`src/rtl/rtl_subtractor_pkg.sv`:
```
// Shared types and constants for the digit-serial subtractor.
package rtl_subtractor_pkg;

    localparam int unsigned DEFAULT_WIDTH   = 32;
    localparam int unsigned DEFAULT_DIGIT_W = 8;

    typedef enum logic [1:0] {
        IDLE,
        RUN,
        DONE
    } state_t;

    function automatic int unsigned num_digits(input int unsigned width,
                                               input int unsigned digit_w);
        return width / digit_w;
    endfunction

endpackage

```
`src/rtl/rtl_sub_digit.sv`:
```
// One DIGIT_W-bit subtract slice: d = x - y - bin, bout = borrow out.
module rtl_sub_digit #(
    parameter int unsigned DIGIT_W = 8
) (
    input  logic [DIGIT_W-1:0] x,
    input  logic [DIGIT_W-1:0] y,
    input  logic               bin,
    output logic [DIGIT_W-1:0] d,
    output logic               bout
);

    // The extra top bit of the widened difference is exactly the borrow.
    assign {bout, d} = {1'b0, x} - {1'b0, y} - {{DIGIT_W{1'b0}}, bin};

endmodule

```
`src/rtl/rtl_subtractor_serial.sv`:
```
// Digit-serial subtractor with valid/ready handshakes; one digit per RUN cycle.
// Define RTL_SUBTRACTOR_OVF_EN to add the signed-overflow output ovf.
module rtl_subtractor_serial
    import rtl_subtractor_pkg::*;
#(
    parameter int unsigned WIDTH   = DEFAULT_WIDTH,
    parameter int unsigned DIGIT_W = DEFAULT_DIGIT_W
) (
    input  logic             clk,
    input  logic             rst,
    input  logic             in_valid,
    output logic             in_ready,
    input  logic [WIDTH-1:0] a,
    input  logic [WIDTH-1:0] b,
    output logic             out_valid,
    input  logic             out_ready,
    output logic [WIDTH-1:0] diff,
`ifdef RTL_SUBTRACTOR_OVF_EN
    output logic             ovf,
`endif
    output logic             bo
);

    localparam int unsigned N     = num_digits(WIDTH, DIGIT_W);
    localparam int unsigned CNT_W = (N > 1) ? $clog2(N) : 1;
    localparam logic [CNT_W-1:0] LAST = CNT_W'(N - 1);

    if ((WIDTH % DIGIT_W) != 0 || DIGIT_W == 0) begin : g_width_check
        $error("WIDTH must be a nonzero multiple of DIGIT_W");
    end

    state_t             state;
    logic [WIDTH-1:0]   a_q;
    logic [WIDTH-1:0]   b_q;
    logic               borrow;
    logic [CNT_W-1:0]   cnt;
    logic [DIGIT_W-1:0] x;
    logic [DIGIT_W-1:0] y;
    logic [DIGIT_W-1:0] d;
    logic               bout;

    assign x = a_q[cnt*DIGIT_W +: DIGIT_W];
    assign y = b_q[cnt*DIGIT_W +: DIGIT_W];

    rtl_sub_digit #(
        .DIGIT_W(DIGIT_W)
    ) u_digit (
        .x   (x),
        .y   (y),
        .bin (borrow),
        .d   (d),
        .bout(bout)
    );

    always_ff @(posedge clk or posedge rst) begin
        if (rst) begin
            state     <= IDLE;
            in_ready  <= 1'b1;
            out_valid <= 1'b0;
            a_q       <= '0;
            b_q       <= '0;
            borrow    <= 1'b0;
            cnt       <= '0;
            diff      <= '0;
            bo        <= 1'b0;
`ifdef RTL_SUBTRACTOR_OVF_EN
            ovf       <= 1'b0;
`endif
        end else begin
            unique case (state)
                IDLE: begin
                    if (in_valid) begin
                        a_q      <= a;
                        b_q      <= b;
                        borrow   <= 1'b0;
                        cnt      <= '0;
                        diff     <= '0;
                        bo       <= 1'b0;
`ifdef RTL_SUBTRACTOR_OVF_EN
                        ovf      <= 1'b0;
`endif
                        in_ready <= 1'b0;
                        state    <= RUN;
                    end
                end
                RUN: begin
                    diff[cnt*DIGIT_W +: DIGIT_W] <= d;
                    borrow <= bout;
                    if (cnt == LAST) begin
                        bo        <= bout;
`ifdef RTL_SUBTRACTOR_OVF_EN
                        // d's MSB is the final diff MSB on the last digit.
                        ovf       <= (a_q[WIDTH-1] != b_q[WIDTH-1]) &&
                                     (d[DIGIT_W-1] != a_q[WIDTH-1]);
`endif
                        cnt       <= '0;
                        out_valid <= 1'b1;
                        state     <= DONE;
                    end else begin
                        cnt <= cnt + 1'b1;
                    end
                end
                DONE: begin
                    if (out_ready) begin
                        out_valid <= 1'b0;
                        in_ready  <= 1'b1;
                        state     <= IDLE;
                    end
                end
                default: state <= IDLE;
            endcase
        end
    end

endmodule

```
`config.mk`:
```
export PLATFORM = ihp-sg13g2
export DESIGN_NAME = rtl_subtractor_serial
export DESIGN_NICKNAME = d
export VERILOG_FILES = /design/src/rtl/rtl_subtractor_pkg.sv /design/src/rtl/rtl_sub_digit.sv /design/src/rtl/rtl_subtractor_serial.sv
export SDC_FILE = /design/constraint.sdc
export NUM_CORES = 1
export LEC_CHECK = 0
export BUFFER_PORTS_ARGS = -buffer_cell sg13g2_buf_4
export CAP_MARGIN = 20
export CORE_MARGIN = 17
export CORE_UTILIZATION = 49
export CTS_BUF_LIST = sg13g2_buf_2
export DETAILED_ROUTE_END_ITERATION = 10
export PLACE_DENSITY = 0.73
export RECOVER_POWER = 50
export SLEW_MARGIN = 15
export SYNTH_ARGS = -nofsm -noshare
export SYNTH_HDL_FRONTEND = slang
export SYNTH_SLANG_ARGS = --single-unit
export TNS_END_PERCENT = 1
```
`constraint.sdc`:
```
create_clock -name clk -period 2.8 [get_ports clk]
set_input_delay 0.28 -clock clk [delete_from_list [all_inputs] [get_ports clk]]
set_output_delay 0.28 -clock clk [all_outputs]
set_load 0.01 [all_outputs]
```
Yosys cells after proc, flatten, opt, wreduce, memory -nomap -nowiden --
Index checks and enable logic that the tools add are counted.
Word-level totals: register bits after elaboration 104
Operators by class: $add $sub $neg 4, eq/ne operators 6, shifts and indexed selects 4, multiplexer cells 19, reduce and logical (&&, ||, !) cells 10
Operators by type and width (number):
- 32-bit one-hot mux with 2 select lines | 1
- 32-bit by 6-bit indexed part select with 8-bit output | 2
- 5-bit negator with 34-bit output | 1
- 8-bit by 34-bit variable shift with 32-bit output (first input constant) | 1
- 8-bit by 34-bit indexed part select with 32-bit output | 1
- 32-bit bitwise mux | 1
- 32-bit two-way mux | 1
- 3-bit AND reduction | 4
- 2-bit two-way mux | 5
- 8-bit by 8-bit subtractor with 9-bit output | 1
- 9-bit by 1-bit subtractor with 9-bit output | 1
- 1-bit one-hot mux with 2 select lines | 4
- 2-bit != test (second input constant) | 3
- 2-bit one-hot mux with 3 select lines | 1
- 2-bit nonzero test | 3
- 1-bit two-way mux | 5
- 2-bit == test (second input constant) | 2
- 2-bit one-hot mux with 2 select lines | 1
- 2-bit AND reduction | 2
- 2-bit by 1-bit adder with 2-bit output (second input constant) | 1
- 2-bit by 1-bit == test with 1-bit output (second input constant) | 1
- 2-bit logical NOT | 1

Depth between registers and ports, before layout --
Gate-level depths: netlist of run 1.
depth after elaboration 6, mapped depth 10

Modules after synthesis --
Synthesis of run 1 repeated with hierarchy kept, for this count alone.
Second synthesis, totals: cell total of the unflattened synthesis 368, area total of the unflattened synthesis 9202.4 µm²
By module, submodules not included:
- rtl_subtractor_serial | times used 1, cells an instance 307, area each 8556.5 µm²
- rtl_sub_digit | times used 1, cells an instance 61, area each 645.9 µm²

Least setup slack after synthesis of run 1 --
No wires, ideal clock.
path kind reg2reg, start point register cnt[0], end point register diff[15], setup time 0.118 ns, arrival 1.402 ns, data required time 2.682 ns, setup slack 1.280 ns, cell stages (with the launch flop) 9, buffers on the path 2, clock period less this slack 1.520 ns, cell sequence dfrbpq_1 > buf_16 > mux4_1 > nor2b_2 > or4_1 > buf_4 > a21o_2 > a221oi_1 > a21o_1
Between the ends: longest elaborated chain between the ends 6
RTL lines:
- start: declaration | RTL line rtl_subtractor_serial.sv:36 | logic [CNT_W-1:0] cnt;
- start signal: assignment | RTL line rtl_subtractor_serial.sv:100 | cnt <= cnt + 1'b1;
- 32-bit by 6-bit indexed part select with 8-bit output (on tied branches) | RTL line rtl_subtractor_serial.sv:42, rtl_subtractor_serial.sv:43
- 8-bit by 8-bit subtractor with 9-bit output | RTL line rtl_sub_digit.sv:13 | assign {bout, d} = {1'b0, x} - {1'b0, y} - {{DIGIT_W{1'b0}}, bin};
- 9-bit by 1-bit subtractor with 9-bit output | RTL line rtl_sub_digit.sv:13
- 8-bit by 34-bit indexed part select with 32-bit output | RTL line rtl_subtractor_serial.sv:87 | diff[cnt*DIGIT_W +: DIGIT_W] <= d;
- 32-bit bitwise mux (*) | RTL line rtl_subtractor_serial.sv:87
- 32-bit one-hot mux with 2 select lines (*) | RTL line rtl_subtractor_serial.sv:70 | unique case (state)
- end signal: assignment | RTL line rtl_subtractor_serial.sv:64 | diff <= '0;
- end signal: assignment | RTL line rtl_subtractor_serial.sv:77 | diff <= '0;
- end signal: indexed assignment | RTL line rtl_subtractor_serial.sv:87
- end: declaration | RTL line rtl_subtractor_serial.sv:17 | output logic [WIDTH-1:0] diff,
Every way passes the cells marked *; elsewhere a longest branch is shown, timed or not. A chain may end at the register's enable or synchronous reset.

Final worst setup path of run 1 --
start point register cnt[0], end point register diff[21]
The elaborated chain is that of the path after synthesis.

==> summary.txt, run 1 <==
Drt
  – First-pass DRT Iterations: 4
  – Vias per cell: 6.43
  – Violation count after the first detailed-route iteration: 186
  – DRT Wirelength: 16900 µm
  – Wire length per cell: 30.3 µm
  – DR DRC count: 0
  – Vias: 3577
  – Post-route ant nets: 0

Clocking
  – Hold-fix buffers, CTS: 0
  – Clock sink count: 104
  – Max clock buf depth: 2
  – CTS tree: built
  – Total CTS buffers: 17
  – Clock Latency Late Sink: 0.35 ns
  – Post-CTS setup buffers: 0
  – Htree depth: 4
  – Post_cts resized: 0
  – Root Driver: buf_2
  – Worst-path clk slew: 0.08 ns

Cells and area
  – Antenna Cells: 0
  – Area Overhead vs Synth: 17.0%
  – Share of layout cells above drive strength 1: 0.178
  – Final nets: 618
  – Fillers: 905

Floorplanning
  – Die width: 171 µm
  – FP Rows: 35
  – Core footprint: 0.0180 mm²
  – Top Ports: 103
  – TAP cells: 0
  – Die height: 171 µm
  – Die area: 0.0292 mm²
  – Starting density of the core: 0.508

Yosys
  – Net Count, Synth: 484
  – Synthesis warning total: 1
  – Synth Instances: 416
  – Post-synth top cells: dfrbpq_1 (104), mux2_1 (69), nand2_1 (40)
  – Syn avg cell area: 22.0 µm²
  – Synth top area cells: dfrbpq_1 (56%), mux2_1 (14%), mux4_1 (6.7%)
  – Post-synthesis cell area: 0.00916 mm²
  – Sequential-to-total area share from yosys stat: 0.556
  – Synth cell types: 35
  – Most frequent cell after synthesis: dfrbpq_1
  – Area leader, netlist: dfrbpq_1
  – Yosys top cell area share: 0.556
  – Post-synth top flop: dfrbpq_1
  – Yosys reg bits: 104

Worst setup path
  – CP max FO: 8
  – Worst R2R Setup Slack: 0.66 ns
  – Worst setup SP type: flop
  – CP Capture Type: flop
  – Worst path slowest cell: buf_1
  – Worst path max stage delay: 0.39 ns
  – Crit path DAT: 2.36 ns
  – Critical path type: flop to flop
  – Critical path required time: 3.02 ns
  – CP cell instances: buf_1 > mux4_1 > nor2b_2 > or4_1 > a221oi_1 > mux2_1 > nand2_1

Timing
  – Hold Vio Cnt, Final: 0
  – Max Fclk: 467 MHz
  – Max-slew violations: 0
  – Max-fanout violation count: 1
  – Actual slew at the worst max-slew pin: 0.443 ns
  – Setup TNS: 0 ns
  – Minimum clock period: 2.14 ns
  – Finish-stage setup viols: 0
  – RSZ-0062 raised after global routing: false
  – Final Cycle Share: 0.764
  – Max_slew headroom: 0.823
  – Fin Clk Skew: 0.0183 ns

Global routing
  – Initial antenna violation count: 0
  – GR Overflow Total: 0
  – First-pass GRT wire length: 26300 µm
  – GRT Overall Usage: 0.0802
  – Largest net degree at the start of global routing: 17
  – Vias in the first global route: 3935

Placement
  – Count of buffers from port buffering: 102
  – Detail Placement HPWL: 13300 µm
  – GP Congestion: 0.533

Outcome
  – Outcome: finished with violations
  – Failing checks: fanout limit

Min path
  – Hold crit path type: input pin to flop

Flow run
  – Max Cap Viol: 0
## final cells by class
type / count / area, µm² / share of cell area
sequential: 104 / 5090 / 0.475
clock inverter: 8 / 43.5 / 0.00406
clock buffer: 17 / 154 / 0.0144
multi-input combinational: 275 / 3670 / 0.342
timing repair buffer: 142 / 1710 / 0.160
inverter: 10 / 54.4 / 0.00508
## routing by layer
metal   GRT usage  vias to the layer above  wire, µm
Metal1          -                     1841         -
Metal2      0.179                     1666      7920
Metal3      0.144                       70      8570
Metal4          0                        0       362
Metal5          0                        -         0
## final timing paths
| path | from | to | cells after the start |
|---|---|---|---|
| max | cnt[0] | diff[21] | 7 |
| min | out_ready | state[1] | 2 |
| min in group asynchronous | rst | diff[27] | 2 |
| min reg2reg | diff[24] | diff[24] | 2 |
| max reg2reg | cnt[0] | diff[21] | 7 |
| max in group asynchronous | rst | a_q[4] | 5 |
## registers in the layout (all words and copies together) (netlist names)
signal / count
a_q: 32
b_q: 32
diff: 32
cnt: 2
state: 2
bo: 1
borrow: 1
in_ready: 1
out_valid: 1
## logic make-up after synthesis
kind of cell | synth area share
buffers and inverters | 0.0442
xor gates and xnor gates | 0.00950
and+or+nand+nor | 0.120
muxes | 0.203
AOI/OAI and AO/OA | 0.0673
DFF | 0.556
## layout by cell type, fill, tap and decap left out, types with 2 or more instances in the layout
cell / instances
buf_4: 73
mux2_1: 69
xor2_1: 4
dfrbpq_1: 104
xnor2_1: 2
and4_1: 2
nor2b_2: 4
nor2_1: 21
dlygate4sd2_1: 21
inv_1: 18
nand2b_1: 16
mux4_1: 16
and2_1: 5
or4_1: 5
nor2b_1: 10
nand2_1: 40
or3_1: 2
a22oi_1: 8
o21ai_1: 33
buf_2: 17
a21o_1: 8
buf_1: 48
nand3_1: 10
or2_1: 2
nor3_1: 3
a21oi_1: 3
a221oi_1: 5
## worst max-delay path: cells and delay by family, from the launching register on
kind | cells | cell delay [ns]
muxes | 2 | 0.52
and+or+nand+nor | 3 | 0.36
AOI/OAI and AO/OA | 1 | 0.39
DFF | 1 | 0.35
buffers and inverters | 1 | 0.39
## stage by stage
step                hold slack [ns]  worst slack (ns)  instances   util  cell area (µm²)
floorplan                     0.280             0.524        416      -             9160
global placement              0.274             0.758        531  0.587            10600
detailed placement            0.281             0.675        531  0.587            10600
CTS                          0.0854             0.657        556  0.598            10800
global route                 0.0459             0.533        556  0.595            10700
finish                        0.102             0.660        556  0.595            10700
Power of run 1 is not shown: default switching activity piles up to over one toggle a cycle in this logic, so the estimate is an artifact.
==> run 2, diff against run 1 <==
==> constraint.sdc (replaced) <==
create_clock -name clk -period 2 [get_ports clk]
set_input_delay 0.2 -clock clk [delete_from_list [all_inputs] [get_ports clk]]
set_output_delay 0.2 -clock clk [all_outputs]
set_load 0.01 [all_outputs]
==> run 2 against run 1 <==
- the flow still finishes with violations (fanout limit)
- sequential share of layout area decreased by 3.5 points
- worst hold slack got worse by 0.047 ns
- via count increased by 4.6%
- die area unchanged
- maximum frequency increased by 17%
- critical path depth unchanged
- largest cell class unchanged
- highest routed layer unchanged
==> summary.txt, run 2 (synthesis gave the netlist of run 1 again) <==
Cells and area
  – Final nets: 672
  – Most frequent cells in the layout: dfrbpq_1 (103), buf_4 (89), mux2_1 (69)
  – Area Overhead vs Synth: 26.4%
  – Most common cell after layout, fill and taps aside: dfrbpq_1
  – Antenna Cells: 0
  – Share of layout cells above drive strength 1: 0.197
  – Leading registers by flop count: a_q x32, b_q x32, diff x32

Global routing
  – Vias in the first global route: 3943
  – Largest net degree at the start of global routing: 17
  – First-pass GRT wire length: 26500 µm
  – Initial antenna violation count: 0
  – GRT Overall Usage: 0.0809
  – GR Overflow Total: 0

Clocking
  – Worst-path clk slew: 0.08 ns
  – Total CTS buffers: 17
  – Max clock buf depth: 2
  – Root Driver: buf_2
  – Clock sink count: 104
  – Htree depth: 4
  – Clock Latency Late Sink: 0.34 ns
  – CTS tree: built

Timing
  – Actual slew at the worst max-slew pin: 0.600 ns
  – Max Fclk: 547 MHz
  – Minimum clock period: 1.83 ns
  – Finish-stage setup viols: 0
  – Final hold slack: 0.0555 ns
  – RSZ-0062 raised after global routing: false
  – Fin Clk Skew: 0.0182 ns
  – Max_slew headroom: 0.761
  – Hold Vio Cnt, Final: 0
  – Max-fanout violation count: 1
  – Max-slew violations: 0
  – Setup TNS: 0 ns
  – Final Cycle Share: 0.914

Placement
  – GP Congestion: 0.529
  – Count of buffers from port buffering: 102
  – Detail Placement HPWL: 13500 µm

Outcome
  – Failing checks: fanout limit
  – Outcome: finished with violations

Drt
  – Violation count after the first detailed-route iteration: 212
  – Metal2 Routed Length: 8670 µm
  – Vias per cell: 6.13
  – DRT Wirelength: 17600 µm
  – DR DRC count: 0
  – Post-route ant nets: 0
  – First-pass DRT Iterations: 4
  – Routed wl Metal3: 8470 µm
  – Vias: 3740
  – Metal4 Routed Length: 499 µm
  – Wire length per cell: 28.9 µm

Min path
  – Worst hold path startpoint: a[7]
  – WHS Endpoint: a_q[7]
  – Min-Delay Path Depth: 2
  – Hold crit path type: input pin to flop

Worst setup path
  – Buffers & Inverters on Critical Path: 1
  – CP max FO: 7
  – Crit path DAT: 2.04 ns
  – Critical path required time: 2.21 ns
  – Worst setup SP type: flop
  – Critical path type: flop to flop
  – Worst path max stage delay: 0.30 ns
  – CP Capture Type: flop
  – CP cell instances: buf_1 > mux4_1 > nand2b_1 > and3_2 > a21o_2 > a221oi_1 > o21ai_1
  – Reg-to-Reg End: diff[22]
  – Worst R2R Setup Slack: 0.17 ns
  – Reg2reg start: cnt[0]
  – Worst path slowest cell: a221oi_1
  – FF-to-FF path depth: 7
  – CP delay by family, top: compound AO/OA/AOI/OAI gates

Floorplanning
  – Top Ports: 103
  – Core footprint: 0.0180 mm²
  – TAP cells: 0
  – FP Rows: 35
  – Die height: 171 µm
  – Starting density of the core: 0.508
  – Die width: 171 µm
  – Die area: 0.0292 mm²

Flow run
  – Max Cap Viol: 0
[run 2: cell count changes in the layout (fill, tap and decap cells not counted)]
cell           previous run  this run
buf_1                    48        46
buf_2                    17        21
buf_4                    73        89
dfrbpq_1                104       103
dfrbpq_2                  0         1
dlygate4sd2_1            21        12
dlygate4sd3_1             0        45
[run 2: how the worst max path moves through the flow]
stage	endpoint	from	slack, ns	cells after the start
4_1_cts	diff[31]	cnt[0]	0.04	7
2_1_floorplan	diff[15]	cnt[0]	0.48	8
3_5_place_dp	diff[31]	cnt[0]	0.09	7
6_report	diff[22]	cnt[0]	0.17	7
3_3_place_gp	diff[23]	cnt[0]	0.18	7
5_1_grt	diff[22]	cnt[0]	0.08	7
[run 2: what timing repair did]
item / in CTS / in global routing
setup buffers: 0 / 2
hold buffers: 0 / 45
resized for setup: 0 / 1
endpoints found under the hold margin: 0 / 45
endpoints found under the setup margin: 0 / 9
[run 2: per-stage QoR]
stage / cells / instance area [µm²] / utilization / setup WS (ns)
after floorplan: 416 / 9170 / - / 0.480
after global placement: 538 / 10700 / 0.591 / 0.179
after detailed placement: 538 / 10700 / 0.591 / 0.0932
after CTS: 563 / 10900 / 0.602 / 0.0448
after global routing: 610 / 11600 / 0.642 / 0.0846
final: 610 / 11600 / 0.642 / 0.173
[run 2: cell type report]
cell class	count	area [µm²]
fillers	832	6450
flip-flops and latches	104	5100
multi-input cells	275	3670
repair buffers	196	2570
clock buffers	17	154
inverters	10	54.4
clock inverters	8	43.5
[run 2: layer usage]
layer   GRT usage  share of wire
Metal2      0.181           0.49
Metal3      0.145           0.48
Metal4   0.000156          0.028
Metal5          0              0
Power of run 2 is left out for the same reason.
==> run 3, diff against run 2 <==
==> constraint.sdc (replaced) <==
create_clock -name clk -period 2 [get_ports clk]
set_input_delay 0.1 -clock clk [delete_from_list [all_inputs] [get_ports clk]]
set_output_delay 0.1 -clock clk [all_outputs]
set_load 0.01 [all_outputs]
==> run 3 against run 2 <==
- via count increased by 3.3%
- clock-buffer cell count unchanged
- sequential cell count unchanged
- routed wire length increased by 4.1%
- worst hold slack improved by 0.24 ns
- first-iteration DRC count decreased by 1.4%
- critical path type unchanged
- die area unchanged
- sequential share of layout area decreased by 1.1 points
- the run still ends with fanout limit unresolved
==> summary.txt, run 3 (synthesis gave the netlist of run 1 again) <==
Worst setup path
  – CP max FO: 7
  – Critical path launch point: cnt[1]
  – Reg2reg start: cnt[1]
  – Critical path required time: 2.22 ns
  – Critical path type: flop to flop
  – Crit path DAT: 2.08 ns
  – CP Capture Type: flop
  – Worst setup SP type: flop

Global routing
  – GR Overflow Total: 0
  – GRT Overall Usage: 0.0875
  – First-pass GRT wire length: 28600 µm
  – Vias in the first global route: 4132
  – Initial antenna violation count: 0
  – Largest net degree at the start of global routing: 17

Timing
  – Max-slew violations: 0
  – Max Fclk: 536 MHz
  – Final Cycle Share: 0.933
  – Fin Clk Skew: 0.0122 ns
  – Max-fanout violation count: 1
  – Hold Vio Cnt, Final: 0
  – Minimum clock period: 1.87 ns
  – RSZ-0062 raised after global routing: false
  – Actual slew at the worst max-slew pin: 0.514 ns
  – Max_slew headroom: 0.795
  – Finish-stage setup viols: 0
  – Setup TNS: 0 ns

Drt
  – Post-route ant nets: 0
  – Vias: 3864
  – Metal2 Routed Length: 9300 µm
  – Wire length per cell: 29.2 µm
  – Routed wl Metal3: 8560 µm
  – Vias per cell: 6.13
  – DR DRC count: 0
  – Violation count after the first detailed-route iteration: 209
  – First-pass DRT Iterations: 5
  – DRT Wirelength: 18400 µm
  – Metal4 Routed Length: 455 µm

Min path
  – Worst hold path startpoint: diff[1]
  – Hold crit path type: flop to flop

Floorplanning
  – Die area: 0.0292 mm²
  – TAP cells: 0
  – Starting density of the core: 0.508
  – Die height: 171 µm
  – Top Ports: 103
  – Core footprint: 0.0180 mm²
  – Die width: 171 µm
  – FP Rows: 35

Flow run
  – Max Cap Viol: 0

Clocking
  – Total CTS buffers: 17
  – Max clock buf depth: 2
  – Worst-path clk slew: 0.08 ns
  – Clock Latency Late Sink: 0.34 ns
  – CTS tree: built
  – Clock sink count: 104
  – Root Driver: buf_2
  – Htree depth: 4

Cells and area
  – Leading registers by flop count: a_q x32, b_q x32, diff x32
  – Final nets: 692
  – Antenna Cells: 0
  – Area Overhead vs Synth: 29.7%
  – Most frequent cells in the layout: dfrbpq_1 (103), mux2_1 (69), buf_4 (68)
  – Most common cell after layout, fill and taps aside: dfrbpq_1
  – Fillers: 800
  – Share of layout cells above drive strength 1: 0.156

Placement
  – GP Congestion: 0.526
  – Count of buffers from port buffering: 102
  – Detail Placement HPWL: 13500 µm

Outcome
  – Failing checks: fanout limit
  – Outcome: finished with violations
run 3: cell types whose count changed in the layout (fill, tap and decap cells not counted), sizes merged:
cell	before	now
dlygate4sd3	45	67
buf	156	139
dlygate4sd2	12	27
run 3: what timing repair did:
action                                  in CTS  in global routing
endpoints found under the hold margin       66                  1
resized for setup                            0                  1
endpoints found under the setup margin       0                 16
hold buffers                                66                  1
setup buffers                                0                  1
run 3: layer usage:
metal	up-vias	part of all wire	track usage
Metal5	-	0.0029	0
Metal1	1989	-	-
Metal4	6	0.025	0
Metal2	1783	0.51	0.211
Metal3	86	0.47	0.146
run 3: cell type report:
| type | count | area [µm²] | share of cell area |
|---|---|---|---|
| sequential | 104 | 5100 | 0.429 |
| multi-input combinational | 275 | 3670 | 0.308 |
| timing repair buffer | 216 | 2870 | 0.242 |
| clock buffer | 17 | 154 | 0.0130 |
| inverter | 10 | 54.4 | 0.00458 |
| clock inverter | 8 | 43.5 | 0.00366 |
run 3: per-stage QoR:
stage,setup WS [ns],instances,utilization,hold WS (ns),area [µm²]
5_1_grt,0.0206,630,0.659,0.250,11900
2_1_floorplan,0.480,416,-,0.182,9170
3_3_place_gp,0.147,537,0.590,0.271,10600
4_1_cts,0.0491,628,0.661,0.0181,11900
6_report,0.134,630,0.659,0.293,11900
3_5_place_dp,0.0768,537,0.590,0.271,10600
run 3: final timing paths:
| check | to | slack [ns] | cells after the start |
|---|---|---|---|
| max in group asynchronous | state[1] | 0.83 | 5 |
| setup / recovery | diff[5] | 0.13 | 7 |
| hold / removal | diff[1] | 0.29 | 2 |
| hold reg to reg | diff[1] | 0.29 | 2 |
| setup reg to reg | diff[5] | 0.13 | 7 |
| min in group asynchronous | b_q[13] | 0.63 | 3 |
run 3: critical path, cell delays in order, from the launching register on:
cell and delay, ns:
dfrbpq_1 0.31, buf_4 0.19, mux4_1 0.19, nor2b_2 0.11, or4_1 0.30, a221oi_1 0.37
mux2_1 0.24, nand2_1 0.03
Power of run 3 is left out for the same reason.
